===== src/rtl/prefix_adder_pipe.sv =====
// Pipelined parallel-prefix (Kogge-Stone) adder/subtractor with valid/ready handshake.
// Optional macro PREFIX_ADDER_SAT_EN: saturate s on signed overflow.
module prefix_adder_pipe #(
    parameter int unsigned WIDTH  = 16,
    parameter int unsigned STAGES = 2
) (
    input  logic             clk,
    input  logic             rst_n,
    input  logic             in_valid,
    output logic             in_ready,
    input  logic [WIDTH-1:0] x,
    input  logic [WIDTH-1:0] y,
    input  logic             sub,
    input  logic             ci,
    output logic             out_valid,
    input  logic             out_ready,
    output logic [WIDTH-1:0] s,
    output logic             co,
    output logic             ov
);

    localparam int unsigned Levels = $clog2(WIDTH);

    // Number of prefix levels already applied to the data held in stage j.
    function automatic int unsigned done_lv(input int unsigned j);
        if (j == 0 || STAGES == 1) return 0;
        return (j * Levels) / (STAGES - 1);
    endfunction

    function automatic bit is_bnd(input int unsigned l);
        for (int unsigned j = 0; j < STAGES; j++) begin
            if (done_lv(j) == l) return 1'b1;
        end
        return 1'b0;
    endfunction

    function automatic int unsigned stage_at(input int unsigned l);
        for (int unsigned j = 0; j < STAGES; j++) begin
            if (done_lv(j) == l) return j;
        end
        return 0;
    endfunction

    logic             v_q  [STAGES];
    logic             v_d  [STAGES];
    logic [WIDTH-1:0] g_q  [STAGES];
    logic [WIDTH-1:0] g_d  [STAGES];
    logic [WIDTH-1:0] p_q  [STAGES];
    logic [WIDTH-1:0] p_d  [STAGES];
    logic [WIDTH-1:0] h_q  [STAGES];
    logic [WIDTH-1:0] h_d  [STAGES];
    logic             c0_q [STAGES];
    logic             c0_d [STAGES];

    logic             adv;
    logic [WIDTH-1:0] y_eff;
    logic             c0_in;
    logic [WIDTH-1:0] gen_in;
    logic [WIDTH-1:0] prop_in;
    logic [WIDTH-1:0] g_fin;

    assign out_valid = v_q[STAGES-1];
    assign adv       = out_ready | ~out_valid;
    assign in_ready  = adv;

    // Carry-in is folded into bit 0's generate so the tree yields carries directly.
    always_comb begin
        y_eff      = sub ? ~y : y;
        c0_in      = sub | ci;
        prop_in    = x ^ y_eff;
        gen_in     = x & y_eff;
        gen_in[0]  = gen_in[0] | (prop_in[0] & c0_in);
    end

    for (genvar l = 0; l < Levels; l++) begin : g_lvl
        localparam int Dist = 1 << l;
        logic [WIDTH-1:0] gi;
        logic [WIDTH-1:0] pi;
        logic [WIDTH-1:0] go;
        logic [WIDTH-1:0] po;

        if (is_bnd(l)) begin : g_src_reg
            assign gi = g_q[stage_at(l)];
            assign pi = p_q[stage_at(l)];
        end else begin : g_src_prev
            assign gi = g_lvl[(l > 0) ? l - 1 : 0].go;
            assign pi = g_lvl[(l > 0) ? l - 1 : 0].po;
        end

        for (genvar i = 0; i < WIDTH; i++) begin : g_bit
            if (i >= Dist) begin : g_cmb
                assign go[i] = gi[i] | (pi[i] & gi[i-Dist]);
                assign po[i] = pi[i] & pi[i-Dist];
            end else begin : g_pass
                assign go[i] = gi[i];
                assign po[i] = pi[i];
            end
        end
    end

    for (genvar j = 0; j < STAGES; j++) begin : g_stage
        if (j == 0) begin : g_first
            // Bubbles carry zero data so nothing stale lingers in the pipe.
            assign v_d[0]  = in_valid;
            assign g_d[0]  = in_valid ? gen_in  : '0;
            assign p_d[0]  = in_valid ? prop_in : '0;
            assign h_d[0]  = in_valid ? prop_in : '0;
            assign c0_d[0] = in_valid & c0_in;
        end else begin : g_next
            assign v_d[j]  = v_q[j-1];
            assign g_d[j]  = g_lvl[done_lv(j)-1].go;
            assign p_d[j]  = g_lvl[done_lv(j)-1].po;
            assign h_d[j]  = h_q[j-1];
            assign c0_d[j] = c0_q[j-1];
        end
    end

    if (STAGES > 1) begin : g_fin_reg
        assign g_fin = g_q[STAGES-1];
    end else begin : g_fin_comb
        logic unused_p;
        assign g_fin    = g_lvl[Levels-1].go;
        assign unused_p = ^g_lvl[Levels-1].po;
    end

    always_ff @(posedge clk or negedge rst_n) begin
        if (!rst_n) begin
            for (int unsigned j = 0; j < STAGES; j++) begin
                v_q[j]  <= 1'b0;
                g_q[j]  <= '0;
                p_q[j]  <= '0;
                h_q[j]  <= '0;
                c0_q[j] <= 1'b0;
            end
        end else if (adv) begin
            for (int unsigned j = 0; j < STAGES; j++) begin
                v_q[j]  <= v_d[j];
                g_q[j]  <= g_d[j];
                p_q[j]  <= p_d[j];
                h_q[j]  <= h_d[j];
                c0_q[j] <= c0_d[j];
            end
        end
    end

    logic [WIDTH-1:0] carry;
    logic [WIDTH-1:0] s_raw;
    logic [WIDTH-1:0] s_fix;
    logic             co_raw;
    logic             ov_raw;

    always_comb begin
        carry  = {g_fin[WIDTH-2:0], c0_q[STAGES-1]};
        s_raw  = h_q[STAGES-1] ^ carry;
        co_raw = g_fin[WIDTH-1];
        ov_raw = g_fin[WIDTH-1] ^ g_fin[WIDTH-2];
        s_fix  = s_raw;
`ifdef PREFIX_ADDER_SAT_EN
        // On overflow the wrapped sign is the opposite of the operands' common sign.
        if (ov_raw) begin
            s_fix = s_raw[WIDTH-1] ? {1'b0, {(WIDTH-1){1'b1}}} : {1'b1, {(WIDTH-1){1'b0}}};
        end
`endif
        s  = out_valid ? s_fix  : '0;
        co = out_valid & co_raw;
        ov = out_valid & ov_raw;
    end

endmodule


===== config.mk =====
export PLATFORM = asap7
export DESIGN_NAME = prefix_adder_pipe
export DESIGN_NICKNAME = d
export VERILOG_FILES = /design/src/rtl/prefix_adder_pipe.sv
export SDC_FILE = /design/constraint.sdc
export NUM_CORES = 1
export LEC_CHECK = 0
export BUFFER_PORTS_ARGS = -buffer_cell BUFx2_ASAP7_75t_R
export CORE_MARGIN = 2.5
export CORE_UTILIZATION = 38
export CORNER = TC
export DETAILED_ROUTE_END_ITERATION = 6
export PLACE_DENSITY = 0.57
export SYNTH_ARGS = -nofsm -noshare
export SYNTH_HDL_FRONTEND = slang
export SYNTH_SLANG_ARGS = --single-unit

===== constraint.sdc =====
# times in ps, capacitances in fF
create_clock -name clk -period 225 [get_ports clk]
set_input_delay 45 -clock clk [delete_from_list [all_inputs] [get_ports clk]]
set_output_delay 45 -clock clk [all_outputs]
set_load 3 [all_outputs]

* Yosys cells after proc, flatten, opt, wreduce, memory -nomap -nowiden
Cells that the tools add are included.
** Storage, ports and cells
- Input bits :: 38
- Register bits after elaboration :: 68
- Word-level logic and storage cells :: 157
- Output and inout port bits :: 20
** Operators by class
- Bitwise logic cells :: 145
- Mux-type cells :: 4
** Operators by type and width (number)
- AND 1 bit :: 87
- 2-to-1 mux 16 bit :: 4
- OR 1 bit :: 52
- bitwise XOR 16 bit :: 2
- AND 16 bit :: 1
- NOT 16 bit :: 1
- NOT 1 bit :: 1
- bitwise XOR 1 bit :: 1

* Longest topological paths before layout
Gate-level depths: netlist (run 1).
- Depth after elaboration :: 8
- Depth in mapped cells :: 6
- Mapped depth without buffers :: 6

* Least setup slack after synthesis (run 1)
Ideal clock, no wire load.
- Path kind :: register to register
- Start point :: reg v_q, in the netlist out_valid
- End point :: reg g_q, in the netlist g_fin[11]
- Buffers on the path :: 0
- Path slack :: -16.1 ps
- Cell stages (with the launch flop) :: 7
- Setup time :: 20.5 ps
- Arrival :: 220.6 ps
- Required time :: 204.5 ps
- Period minus slack after synthesis :: 241.1 ps
- Path through :: DFFASRHQNx1 > NOR2x2 > INVx4 > AND3x1 > AO22x2 > AO21x1 > AO221x2
** Between the ends
- Cells in the longest elaborated chain, start to end :: 2
** Ends and longest elaborated chain
- start: declaration :: line 44 : logic v_q [STAGES];
- start signal: indexed assignment :: line 137 : v_q[j] <= v_d[j];
- NOT 1 bit :: line 63 : assign adv = out_ready | ~out_valid;
- OR 1 bit :: line 63
- end signal: indexed assignment :: line 138 : g_q[j] <= g_d[j];
- end: declaration :: line 46 : logic [WIDTH-1:0] g_q [STAGES];
Every way passes these cells.
A chain may end at the register's enable or synchronous reset.

* Worst setup path after layout (run 1)
- Start point :: reg v_q, in the netlist out_valid
- End point :: out s[11]
** Between the ends
- Cells in the longest elaborated chain, start to end :: 1
** Ends and longest elaborated chain
- 2-to-1 mux 16 bit :: line 164 : s = out_valid ? s_fix : '0;
- end: declaration :: line 17 : output logic [WIDTH-1:0] s,
Every way passes these cells.

==> flow_summary_export.csv, run 1 <==
group,metric,value,unit
status,violations,"setup timing",
clocking,root_buffer,"BUFx4",
worst_setup_path,critPathLaunch,"out_valid$_DFFE_PN0P_",
timing,timing.final.crit_period,266,ps
die,initial_core_util,38.8,%
final_layout,drive_gt1_share,48.7,%
detailed_routing,post-route-drc-count,0,
min_path,holdCritStartpoint,"y[0]",
worst_setup_path,end_kind,"output port",
logic_synthesis,synthTopCellsByCount,"DFFASRHQNx1, AND2x2, XOR2x2, NAND2x1, OAI21x1",
grt,grt_max_degree,69,
final_layout,areaGrowthSynthToFinish,39.9,%
detailed_routing,dr.pass1.iters,3,
die,ioPinCount,58,
worst_setup_path,slowest_delay,63,ps
timing,fmax,3760,MHz
final_layout,antenna_cells,0,
logic_synthesis,synth.area.top_cells,"DFFASRHQNx1, XOR2x2, AND2x2",
min_path,hold_class,"input pin to flip-flop",
placement,gp_congestion,0.558,
worst_setup_path,cp-start-kind,"flip-flop",
logic_synthesis,syn_area,58.0,um2
clocking,cts_buffers,9,
final_layout,fin_area,81.2,um2
worst_setup_path,rr_startpoint,"out_valid$_DFFE_PN0P_",
worst_setup_path,critPathTopFamily,"buffers and inverters",
final_layout,final_cells,661,
timing,rsz0062_at_grt,"yes",
worst_setup_path,crit_path_frequent_cell,"BUFx6f",
placement,placed_cell_area,71.4,um2
logic_synthesis,synth_seq_area_share,44.4,%
placement,pre_cts_slack,-10.5,ps
timing,timing_hold_violations_final,0,
worst_setup_path,crit_type,"flip-flop to output port",
worst_setup_path,cp_slowest_cell,"DFFASRHQNx1",
die,die_width,17.4,um
logic_synthesis,synth_cell_types,34,
final_layout,final_util,54.3,%
placement,portBuffers,57,
worst_setup_path,cp.arrival,221,ps
clocking,htreeDepth,3,
logic_synthesis,async_reset_ff_share,100,%
logic_synthesis,synth_top_area_share,44.4,%
logic_synthesis,ys.flop_type,"DFFASRHQNx1",
power_and_ir_drop,ir_drop,3320,uV
grt,grt_pass1_wl,1.88,mm
die,dieArea,301,um2
timing,slew_viol_final,0,
status,status,"finished with violations",
clocking,clkSinkCount,68,
clocking,cts_tree,"built",
clocking,clk_pin_slew,21,ps
timing,relSlewSlack,60.0,%
logic_synthesis,synth_most_common_cell,"DFFASRHQNx1",
logic_synthesis,yosysTopAreaCell,"DFFASRHQNx1",
worst_setup_path,cp.required,180,ps
logic_synthesis,netlist_instances,367,
run,cap_violations,0,
detailed_routing,post_drt_via_cell_ratio,6.05,
power_and_ir_drop,p_per_area,15100,nW/um2
grt,grt_overflow,0,
clocking,clock_latency,63,ps
timing,fin_crit_sh,118,%
die,dieHeight,17.4,um
detailed_routing,initialDrtViolationCount,65,
placement,dp.final_hpwl,942,um
worst_setup_path,crit_chain,"BUFx3 -> INVx4 -> BUFx6f -> AND2x2 -> BUFx6f",
detailed_routing,wirelength,1.26,mm
logic_synthesis,ys_warn_count,1,
die,fp-row-count,45,
worst_setup_path,worst-path-max-fanout,6,
final_layout,fin_nets,604,
timing,clock_skew,4.48,ps
timing,setup_violations,77,
logic_synthesis,syn_area_per_cell,0.158,um2
worst_setup_path,worst-path-buf-inv,4,
placement,place_inst,617,
grt,grt_use_total,4.88,%
timing,worst_slack,-41.2,ps
die,core,150,um2
logic_synthesis,synth-seq-cells,68,
detailed_routing,antenna_left,0,
grt,grt_pass1_vias,3664,
timing,worst_pin_slew,128,ps
power_and_ir_drop,p_leak,65.4,nW
detailed_routing,routedWlPerCell,1.91,um
worst_setup_path,ff2ff_setup_slack,-32,ps
clocking,cts.path.max_buffers,2,
detailed_routing,vias,3998,
-- cell usage in the layout (no fill, tap or decap), types with 3 or more instances in the layout --
cell type / netlist / final
OAI22x1: 17 / 17
BUFx3: 7 / 56
TIEHIx1: 1 / 68
AND2x2: 33 / 18
INVx1: 15 / 14
BUFx2: 16 / 41
OR3x1: 19 / 19
BUFx4: 0 / 9
DFFASRHQNx1: 68 / 68
OA211x2: 6 / 6
AOI21x1: 17 / 17
XOR2x2: 32 / 32
OAI21x1: 23 / 23
OR2x2: 4 / 4
XNOR2x2: 17 / 17
BUFx6f: 1 / 36
NOR2x1: 12 / 12
AND2x4: 0 / 15
AO21x1: 16 / 16
OR4x1: 3 / 3
BUFx12f: 0 / 14
BUFx8: 0 / 3
OA21x2: 17 / 17
AND3x1: 3 / 3
NAND2x1: 26 / 26
-- repair_timing --
item,4_1_cts,5_1_grt
endpoints found under the hold margin,0,1
setup endpoints to repair,28,49
hold buffers,0,1
setup buffers,5,15
cloned,1,7
pin swaps,4,14
gates resized for setup,60,60
-- where the power goes --
| group | switching [mW] | internal [mW] |
|---|---|---|
| combinational | 0.225 | 0.339 |
| clock | 0.118 | 0.147 |
| sequential | 0.0526 | 0.343 |
| total | 0.395 | 0.830 |
-- per-stage QoR --
step | power (mW) | TNS (ps) | hold slack (ps)
2_1_floorplan | 0.715 | -221 | 23.8
4_1_cts | 1.17 | -858 | 8.05
3_3_place_gp | 0.839 | -13.7 | 57.0
6_report | 1.22 | -1294 | 10.5
5_1_grt | 1.27 | -1875 | 7.59
3_5_place_dp | 0.843 | -35.5 | 58.1
-- final timing paths --
| kind | to | depth (start not counted) |
|---|---|---|
| min reg2reg | g_lvl[0].gi[13]$_DFFE_PN0P_ | 1 |
| min in group asynchronous | h_q[14]$_DFFE_PN0P_ | 3 |
| max in group asynchronous | g_lvl[0].gi[3]$_DFFE_PN0P_ | 3 |
| max | s[11] | 5 |
| min | g_lvl[0].gi[0]$_DFFE_PN0P_ | 3 |
| max reg2reg | g_fin[11]$_DFFE_PN0P_ | 8 |
-- final cells by class --
class	count	area, um2
clock buffer	16	1.87
timing repair buffer	146	16.8
inverter	16	0.787
sequential	68	25.8
tie	68	2.97
fill	780	68.4
multi-input combinational	257	30.3
tap	90	2.62
-- metal layers --
metal | global-route usage (%) | vias up | wire length (um)
M1 | - | 1561 | -
M2 | 11.3 | 2223 | 519
M3 | 8.74 | 175 | 566
M4 | 2.27 | 39 | 134
M5 | 1.64 | 0 | 40
M6 | 0 | 0 | 0
M7 | 0 | - | 0
-- tightest hold or removal path, delay by kind of cell --
kind	cells	cell delay, ps
buf+inv	1	19
compound gates	2	23
-- logic make-up (layout without fill, tap and decap cells) --
group,after synthesis,after routing,share of synthesized area (%)
buffers and inverters,41,178,4.80
DFF,68,68,44.4
AOI/OAI and AO/OA,103,103,20.8
and+or+nand+nor,105,105,16.4
other,1,68,0.0754
xor gates and xnor gates,49,49,13.5
No activity file was read; power rests on OpenSTA's default activity.
==> run 2: changes to the inputs <==
==> config.mk (replaced) <==
export PLATFORM = asap7
export DESIGN_NAME = prefix_adder_pipe
export DESIGN_NICKNAME = d
export VERILOG_FILES = /design/src/rtl/prefix_adder_pipe.sv
export SDC_FILE = /design/constraint.sdc
export NUM_CORES = 1
export LEC_CHECK = 0
export CORE_MARGIN = 2.5
export CORE_UTILIZATION = 38
export CORNER = TC
export DETAILED_ROUTE_END_ITERATION = 6
export DONT_BUFFER_PORTS = 1
export PLACE_DENSITY = 0.54
export SYNTH_ARGS = -nofsm -noshare
export SYNTH_HDL_FRONTEND = slang
export SYNTH_SLANG_ARGS = --single-unit
==> run 2 against run 1 <==
First-iteration DRC count increased by 38%. Hold slack got worse by 3.3 ps. Sequential share of layout area increased by 1.1 points. Clock power increased by 2%. Critical endpoint is now g_fin[13]$_DFFE_PN0P_. Largest cell class unchanged. The flow still finishes with violations (setup timing). Clock-buffer cell count unchanged. Clock skew decreased by 0.35 ps.
==> flow_summary_export.csv, run 2 (synthesized netlist as in run 1, its figures left out) <==
group,metric,value,unit
placement,portBuffers,0,
detailed_routing,routedWlPerCell,2.11,um
die,initial_core_util,38.8,%
timing,worst_pin_slew,107,ps
status,violations,"setup timing",
clocking,clock_latency,63,ps
worst_setup_path,crit_chain,"BUFx3 -> NOR2x2 -> INVx4 -> BUFx3 -> BUFx6f -> OA211x2 -> AO21x1 -> OAI21x1 -> AO21x1",
detailed_routing,antenna_left,0,
final_layout,drive_gt1_share,46.1,%
grt,grt_pass1_wl,1.91,mm
worst_setup_path,cp-start-kind,"flip-flop",
placement,dp.final_hpwl,938,um
timing,fin_crit_sh,115,%
clocking,cts_tree,"built",
worst_setup_path,worst-path-buf-inv,4,
die,dieArea,301,um2
worst_setup_path,critPathTopFamily,"compound AO/OA/AOI/OAI gates",
grt,grt_use_total,5.09,%
timing,timing_hold_violations_final,0,
power_and_ir_drop,p_per_area,14900,nW/um2
worst_setup_path,rr_startpoint,"out_valid$_DFFE_PN0P_",
final_layout,areaGrowthSynthToFinish,35.4,%
placement,pre_cts_slack,-9.46,ps
min_path,hold_class,"input pin to asynchronous set/reset pin",
worst_setup_path,critPathLaunch,"out_valid$_DFFE_PN0P_",
detailed_routing,post-route-drc-count,0,
power_and_ir_drop,clkPwrFrac,22.9,%
final_layout,final_cell_mix,"DFFASRHQNx1, TIEHIx1, BUFx3, XOR2x2, BUFx2",
timing,fmax,3880,MHz
worst_setup_path,end_kind,"flip-flop",
detailed_routing,dr.pass1.iters,3,
worst_setup_path,cp.required,273,ps
die,die_width,17.4,um
timing,slew_viol_final,0,
detailed_routing,vias,3989,
clocking,root_buffer,"BUFx4",
status,status,"finished with violations",
die,core,150,um2
power_and_ir_drop,sequentialPowerShare,33.6,%
grt,grt_overflow,0,
die,fp-row-count,45,
worst_setup_path,worst-path-max-fanout,3,
die,ioPinCount,58,
clocking,cts.path.max_buffers,2,
power_and_ir_drop,power,1.17,mW
final_layout,final_util,52.5,%
run,cap_violations,0,
timing,rsz0062_at_grt,"yes",
placement,gp_congestion,0.536,
clocking,clk_pin_slew,21,ps
die,dieHeight,17.4,um
power_and_ir_drop,p_int,784,uW
power_and_ir_drop,swShare,33.2,%
detailed_routing,wirelength,1.33,mm
grt,grt_pass1_vias,3454,
timing,clock_skew,4.13,ps
power_and_ir_drop,power_switching,389,uW
clocking,htreeDepth,3,
worst_setup_path,crit_type,"flip-flop to flip-flop",
worst_setup_path,slowest_delay,63,ps
clocking,clkSinkCount,68,
grt,grt_max_degree,69,
power_and_ir_drop,p_comb_share,43.5,%
final_layout,antenna_cells,0,
timing,timing.final.crit_period,258,ps
timing,relSlewSlack,66.5,%
worst_setup_path,cp.arrival,306,ps
timing,setup_violations,67,
power_and_ir_drop,p_leak,61.9,nW
detailed_routing,post_drt_via_cell_ratio,6.31,
clocking,cts_buffers,9,
worst_setup_path,cp_slowest_cell,"DFFASRHQNx1",
timing,worst_slack,-33.0,ps
placement,place_inst,555,
final_layout,fin_nets,575,
detailed_routing,initialDrtViolationCount,90,
final_layout,final_cells,632,
power_and_ir_drop,ir_drop,3560,uV
run 2: path summary, 6_finish.rpt:
path | endpoint | slack [ps] | cells past startpoint
worst max-delay path | g_fin[13]$_DFFE_PN0P_ | -33 | 9
worst min-delay path | h_q[12]$_DFFE_PN0P_ | 7 | 2
max in group asynchronous | g_lvl[0].gi[1]$_DFFE_PN0P_ | 184 | 2
worst max register to register | g_fin[13]$_DFFE_PN0P_ | -33 | 9
min in group clk | g_lvl[0].gi[1]$_DFFE_PN0P_ | 10 | 3
worst min register to register | g_lvl[0].gi[13]$_DFFE_PN0P_ | 57 | 1
run 2: worst reg2reg max path, stage by stage, from the launching register on:
cell,delay [ps]
DFFASRHQNx1,63
BUFx3,25
NOR2x2,14
INVx4,11
BUFx3,21
BUFx6f,21
OA211x2,36
AO21x1,26
OAI21x1,9
AO21x1,17
run 2: area by class of cell:
class                           instances  area [um2]
Clock buffer                           16        1.87
Tap cell                               90        2.62
Timing Repair Buffer                  117        14.0
Multi-Input combinational cell        257        30.5
Sequential cell                        68        25.8
Tie cell                               68        2.97
Inverter                               16       0.787
Fill cell                             774        71.0
run 2: metrics by stage:
step	area, um2	hold slack (ps)	setup TNS [ps]
2_1_floorplan	61.1	23.8	-221
3_3_place_gp	66.8	27.5	-18.0
3_5_place_dp	66.8	27.6	-44.7
4_1_cts	73.7	0.200	-854
5_1_grt	78.6	5.10	-1726
6_report	78.6	7.12	-1151
run 2: power groups by stage:
stage | clock network [mW] | logic, mW | registers (mW)
2_1_floorplan | 0 | 0.319 | 0.395
3_3_place_gp | 0 | 0.383 | 0.402
3_5_place_dp | 0 | 0.384 | 0.403
4_1_cts | 0.272 | 0.461 | 0.394
5_1_grt | 0.284 | 0.534 | 0.398
6_report | 0.269 | 0.511 | 0.394
run 2: repair_timing:
| action | 4_1_cts | 5_1_grt |
|---|---|---|
| endpoints found under the setup margin | 32 | 81 |
| pin swaps | 11 | 10 |
| gates cloned | 3 | 10 |
| hold endpoints to repair | 99 | 3 |
| hold buffers | 23 | 4 |
| setup buffers | 9 | 12 |
run 2: layer usage:
layer  vias to the layer above  GRT usage [%]  routed length (um)
M3                         213           8.67                 578
M1                        1503              -                   -
M7                           -              0                   0
M6                           0              0                   0
M4                          35           2.75                 144
M5                           0           1.61                  47
M2                        2238           12.0                 563
==> run 3: changes to the inputs <==
--- a/config.mk
+++ b/config.mk
@@ -10,7 +10,7 @@
 export CORNER = TC
 export DETAILED_ROUTE_END_ITERATION = 6
 export DONT_BUFFER_PORTS = 1
-export PLACE_DENSITY = 0.54
+export PLACE_DENSITY = 0.52
 export SYNTH_ARGS = -nofsm -noshare
 export SYNTH_HDL_FRONTEND = slang
 export SYNTH_SLANG_ARGS = --single-unit
==> constraint.sdc (replaced) <==
# times in ps, capacitances in fF
create_clock -name clk -period 240 [get_ports clk]
set_input_delay 48 -clock clk [delete_from_list [all_inputs] [get_ports clk]]
set_output_delay 48 -clock clk [all_outputs]
set_load 3 [all_outputs]
==> run 3 against run 2 <==
The flow still finishes with violations (setup timing). Via count decreased by 5.5%. Critical path depth down 3. Clock power down 27%. Setup slack got worse by 2.5 ps. Hold slack lost 3.4 ps. Final cell count down 6.8%. Largest cell class unchanged.
==> flow_summary_export.csv, run 3 (synthesized netlist as in run 1, its figures left out) <==
group,metric,value,unit
final_layout,fin_area,72.2,um2
worst_setup_path,rr_endpoint,"g_fin[13]$_DFFE_PN0P_",
timing,timing_hold_violations_final,0,
worst_setup_path,rr_startpoint,"out_valid$_DFFE_PN0P_",
grt,grt_use_total,5.10,%
final_layout,nFillCells,802,
die,core,150,um2
timing,fmax,3630,MHz
clocking,cts_buffers,9,
status,violations,"setup timing",
worst_setup_path,cp.required,192,ps
final_layout,antenna_cells,0,
clocking,htreeDepth,3,
final_layout,drive_gt1_share,41.7,%
grt,grt_pass1_vias,3388,
clocking,cts_tree,"built",
detailed_routing,post_drt_via_cell_ratio,6.40,
final_layout,final_cells,589,
power_and_ir_drop,p_int,641,uW
detailed_routing,dr.pass1.iters,2,
clocking,clock_latency,62,ps
detailed_routing,antenna_left,0,
die,ioPinCount,58,
power_and_ir_drop,clkPwrFrac,20.0,%
placement,dp.final_hpwl,946,um
detailed_routing,vias,3768,
placement,place_inst,538,
timing,worst_pin_slew,109,ps
detailed_routing,routedWlPerCell,2.15,um
die,dieHeight,17.4,um
die,initial_core_util,38.8,%
worst_setup_path,cp-start-kind,"flip-flop",
detailed_routing,post-route-drc-count,0,
power_and_ir_drop,p_comb_share,42.5,%
power_and_ir_drop,ir_drop,2830,uV
final_layout,final_cell_mix,"DFFASRHQNx1, TIEHIx1, BUFx3, XOR2x2, NAND2x1",
detailed_routing,wirelength,1.27,mm
min_path,whs_endpoint,"g_lvl[0].gi[6]$_DFFE_PN0P_",
status,status,"finished with violations",
run,cap_violations,0,
die,dieArea,301,um2
final_layout,fin_nets,536,
min_path,whs_path_depth,3,
timing,clock_skew,3.69,ps
grt,grt_overflow,0,
clocking,cts.path.max_buffers,2,
clocking,root_buffer,"BUFx4",
grt,grt_pass1_wl,1.91,mm
clocking,clk_pin_slew,21,ps
placement,pre_cts_slack,3.63,ps
timing,rsz0062_at_grt,"yes",
clocking,clkSinkCount,68,
worst_setup_path,crit_type,"flip-flop to output port",
die,fp-row-count,45,
power_and_ir_drop,power_switching,344,uW
timing,timing.final.crit_period,276,ps
worst_setup_path,cp.arrival,228,ps
power_and_ir_drop,p_leak,51.2,nW
power_and_ir_drop,sequentialPowerShare,37.6,%
timing,tns,-420,ps
worst_setup_path,ff2ff_setup_slack,-23,ps
placement,placed_cell_area,65.2,um2
worst_setup_path,r2r_cells,10,
placement,portBuffers,0,
grt,grt_max_degree,69,
power_and_ir_drop,power,985,uW
timing,setup_violations,23,
timing,fin_crit_sh,115,%
min_path,hold_class,"input pin to flip-flop",
timing,worst_slack,-35.5,ps
final_layout,areaGrowthSynthToFinish,24.3,%
timing,slew_viol_final,0,
power_and_ir_drop,p_per_area,13700,nW/um2
power_and_ir_drop,swShare,34.9,%
detailed_routing,initialDrtViolationCount,58,
die,die_width,17.4,um
worst_setup_path,end_kind,"output port",
min_path,holdCritStartpoint,"in_valid",
placement,gp_congestion,0.540,
worst_setup_path,worst-path-max-fanout,6,
timing,relSlewSlack,65.9,%
run 3: changes by cell type in the layout (fill, tap and decap cells not counted), sizes merged:
cell / previous run / this run
BUF: 133 / 90
run 3: power groups by stage:
stage	clock network [mW]	registers, mW	logic, mW
floorplan	0	0.371	0.298
global placement	0	0.378	0.343
detailed placement	0	0.379	0.344
CTS	0.202	0.371	0.409
global route	0.215	0.375	0.438
finish	0.197	0.370	0.418
run 3: cell type report:
type                       count  area, um2  area share [%]
inverter                      16      0.787            1.09
clock buffer                  12       1.24            1.72
sequential                    68       25.8            35.7
tie                           68       2.97            4.12
tap                           90       2.62            3.64
timing repair buffer          78       8.15            11.3
multi-input combinational    257       30.6            42.4
run 3: how the worst max path moves through the flow:
stage,start,end,slack [ps],depth (start not counted)
after global routing,out_valid$_DFFE_PN0P_,in_ready,-46,6
after detailed placement,h_d[3]$_DFFE_PN0P_,g_fin[14]$_DFFE_PN0P_,4,5
final,out_valid$_DFFE_PN0P_,in_ready,-36,6
after floorplan,out_valid$_DFFE_PN0P_,g_fin[11]$_DFFE_PN0P_,0.03,6
after CTS,out_valid$_DFFE_PN0P_,in_ready,-37,6
after global placement,h_d[4]$_DFFE_PN0P_,g_fin[8]$_DFFE_PN0P_,7,5
run 3: worst max-delay path: stages, from the launching register on:
cell         delay, ps
DFFASRHQNx1         62
BUFx3               25
NOR2x2              13
INVx4                8
BUFx6f              17
BUFx12f             17
BUFx12f             18
run 3: what timing repair did:
| item | CTS | global route |
|---|---|---|
| setup buffers | 8 | 9 |
| pin swaps | 5 | 10 |
| endpoints found under the hold margin | 99 | 5 |
| cloned | 2 | 0 |
| setup endpoints to repair | 20 | 51 |
| hold buffers | 18 | 2 |
run 3: metrics by stage:
stage / hold slack [ps] / utilization, %
2_1_floorplan: 26.8 / -
3_3_place_gp: 30.3 / 43.6
3_5_place_dp: 30.1 / 43.6
4_1_cts: 0.871 / 47.1
5_1_grt: 1.62 / 48.2
6_report: 3.69 / 48.2
run 3: metal layers:
layer / up-vias / routed length, um / GRT usage [%]
M1: 1421 / - / -
M7: - / 0 / 0
M4: 33 / 115 / 2.46
M6: 0 / 0 / 0
M3: 149 / 549 / 8.38
M5: 0 / 51 / 2.09
M2: 2165 / 553 / 12.3
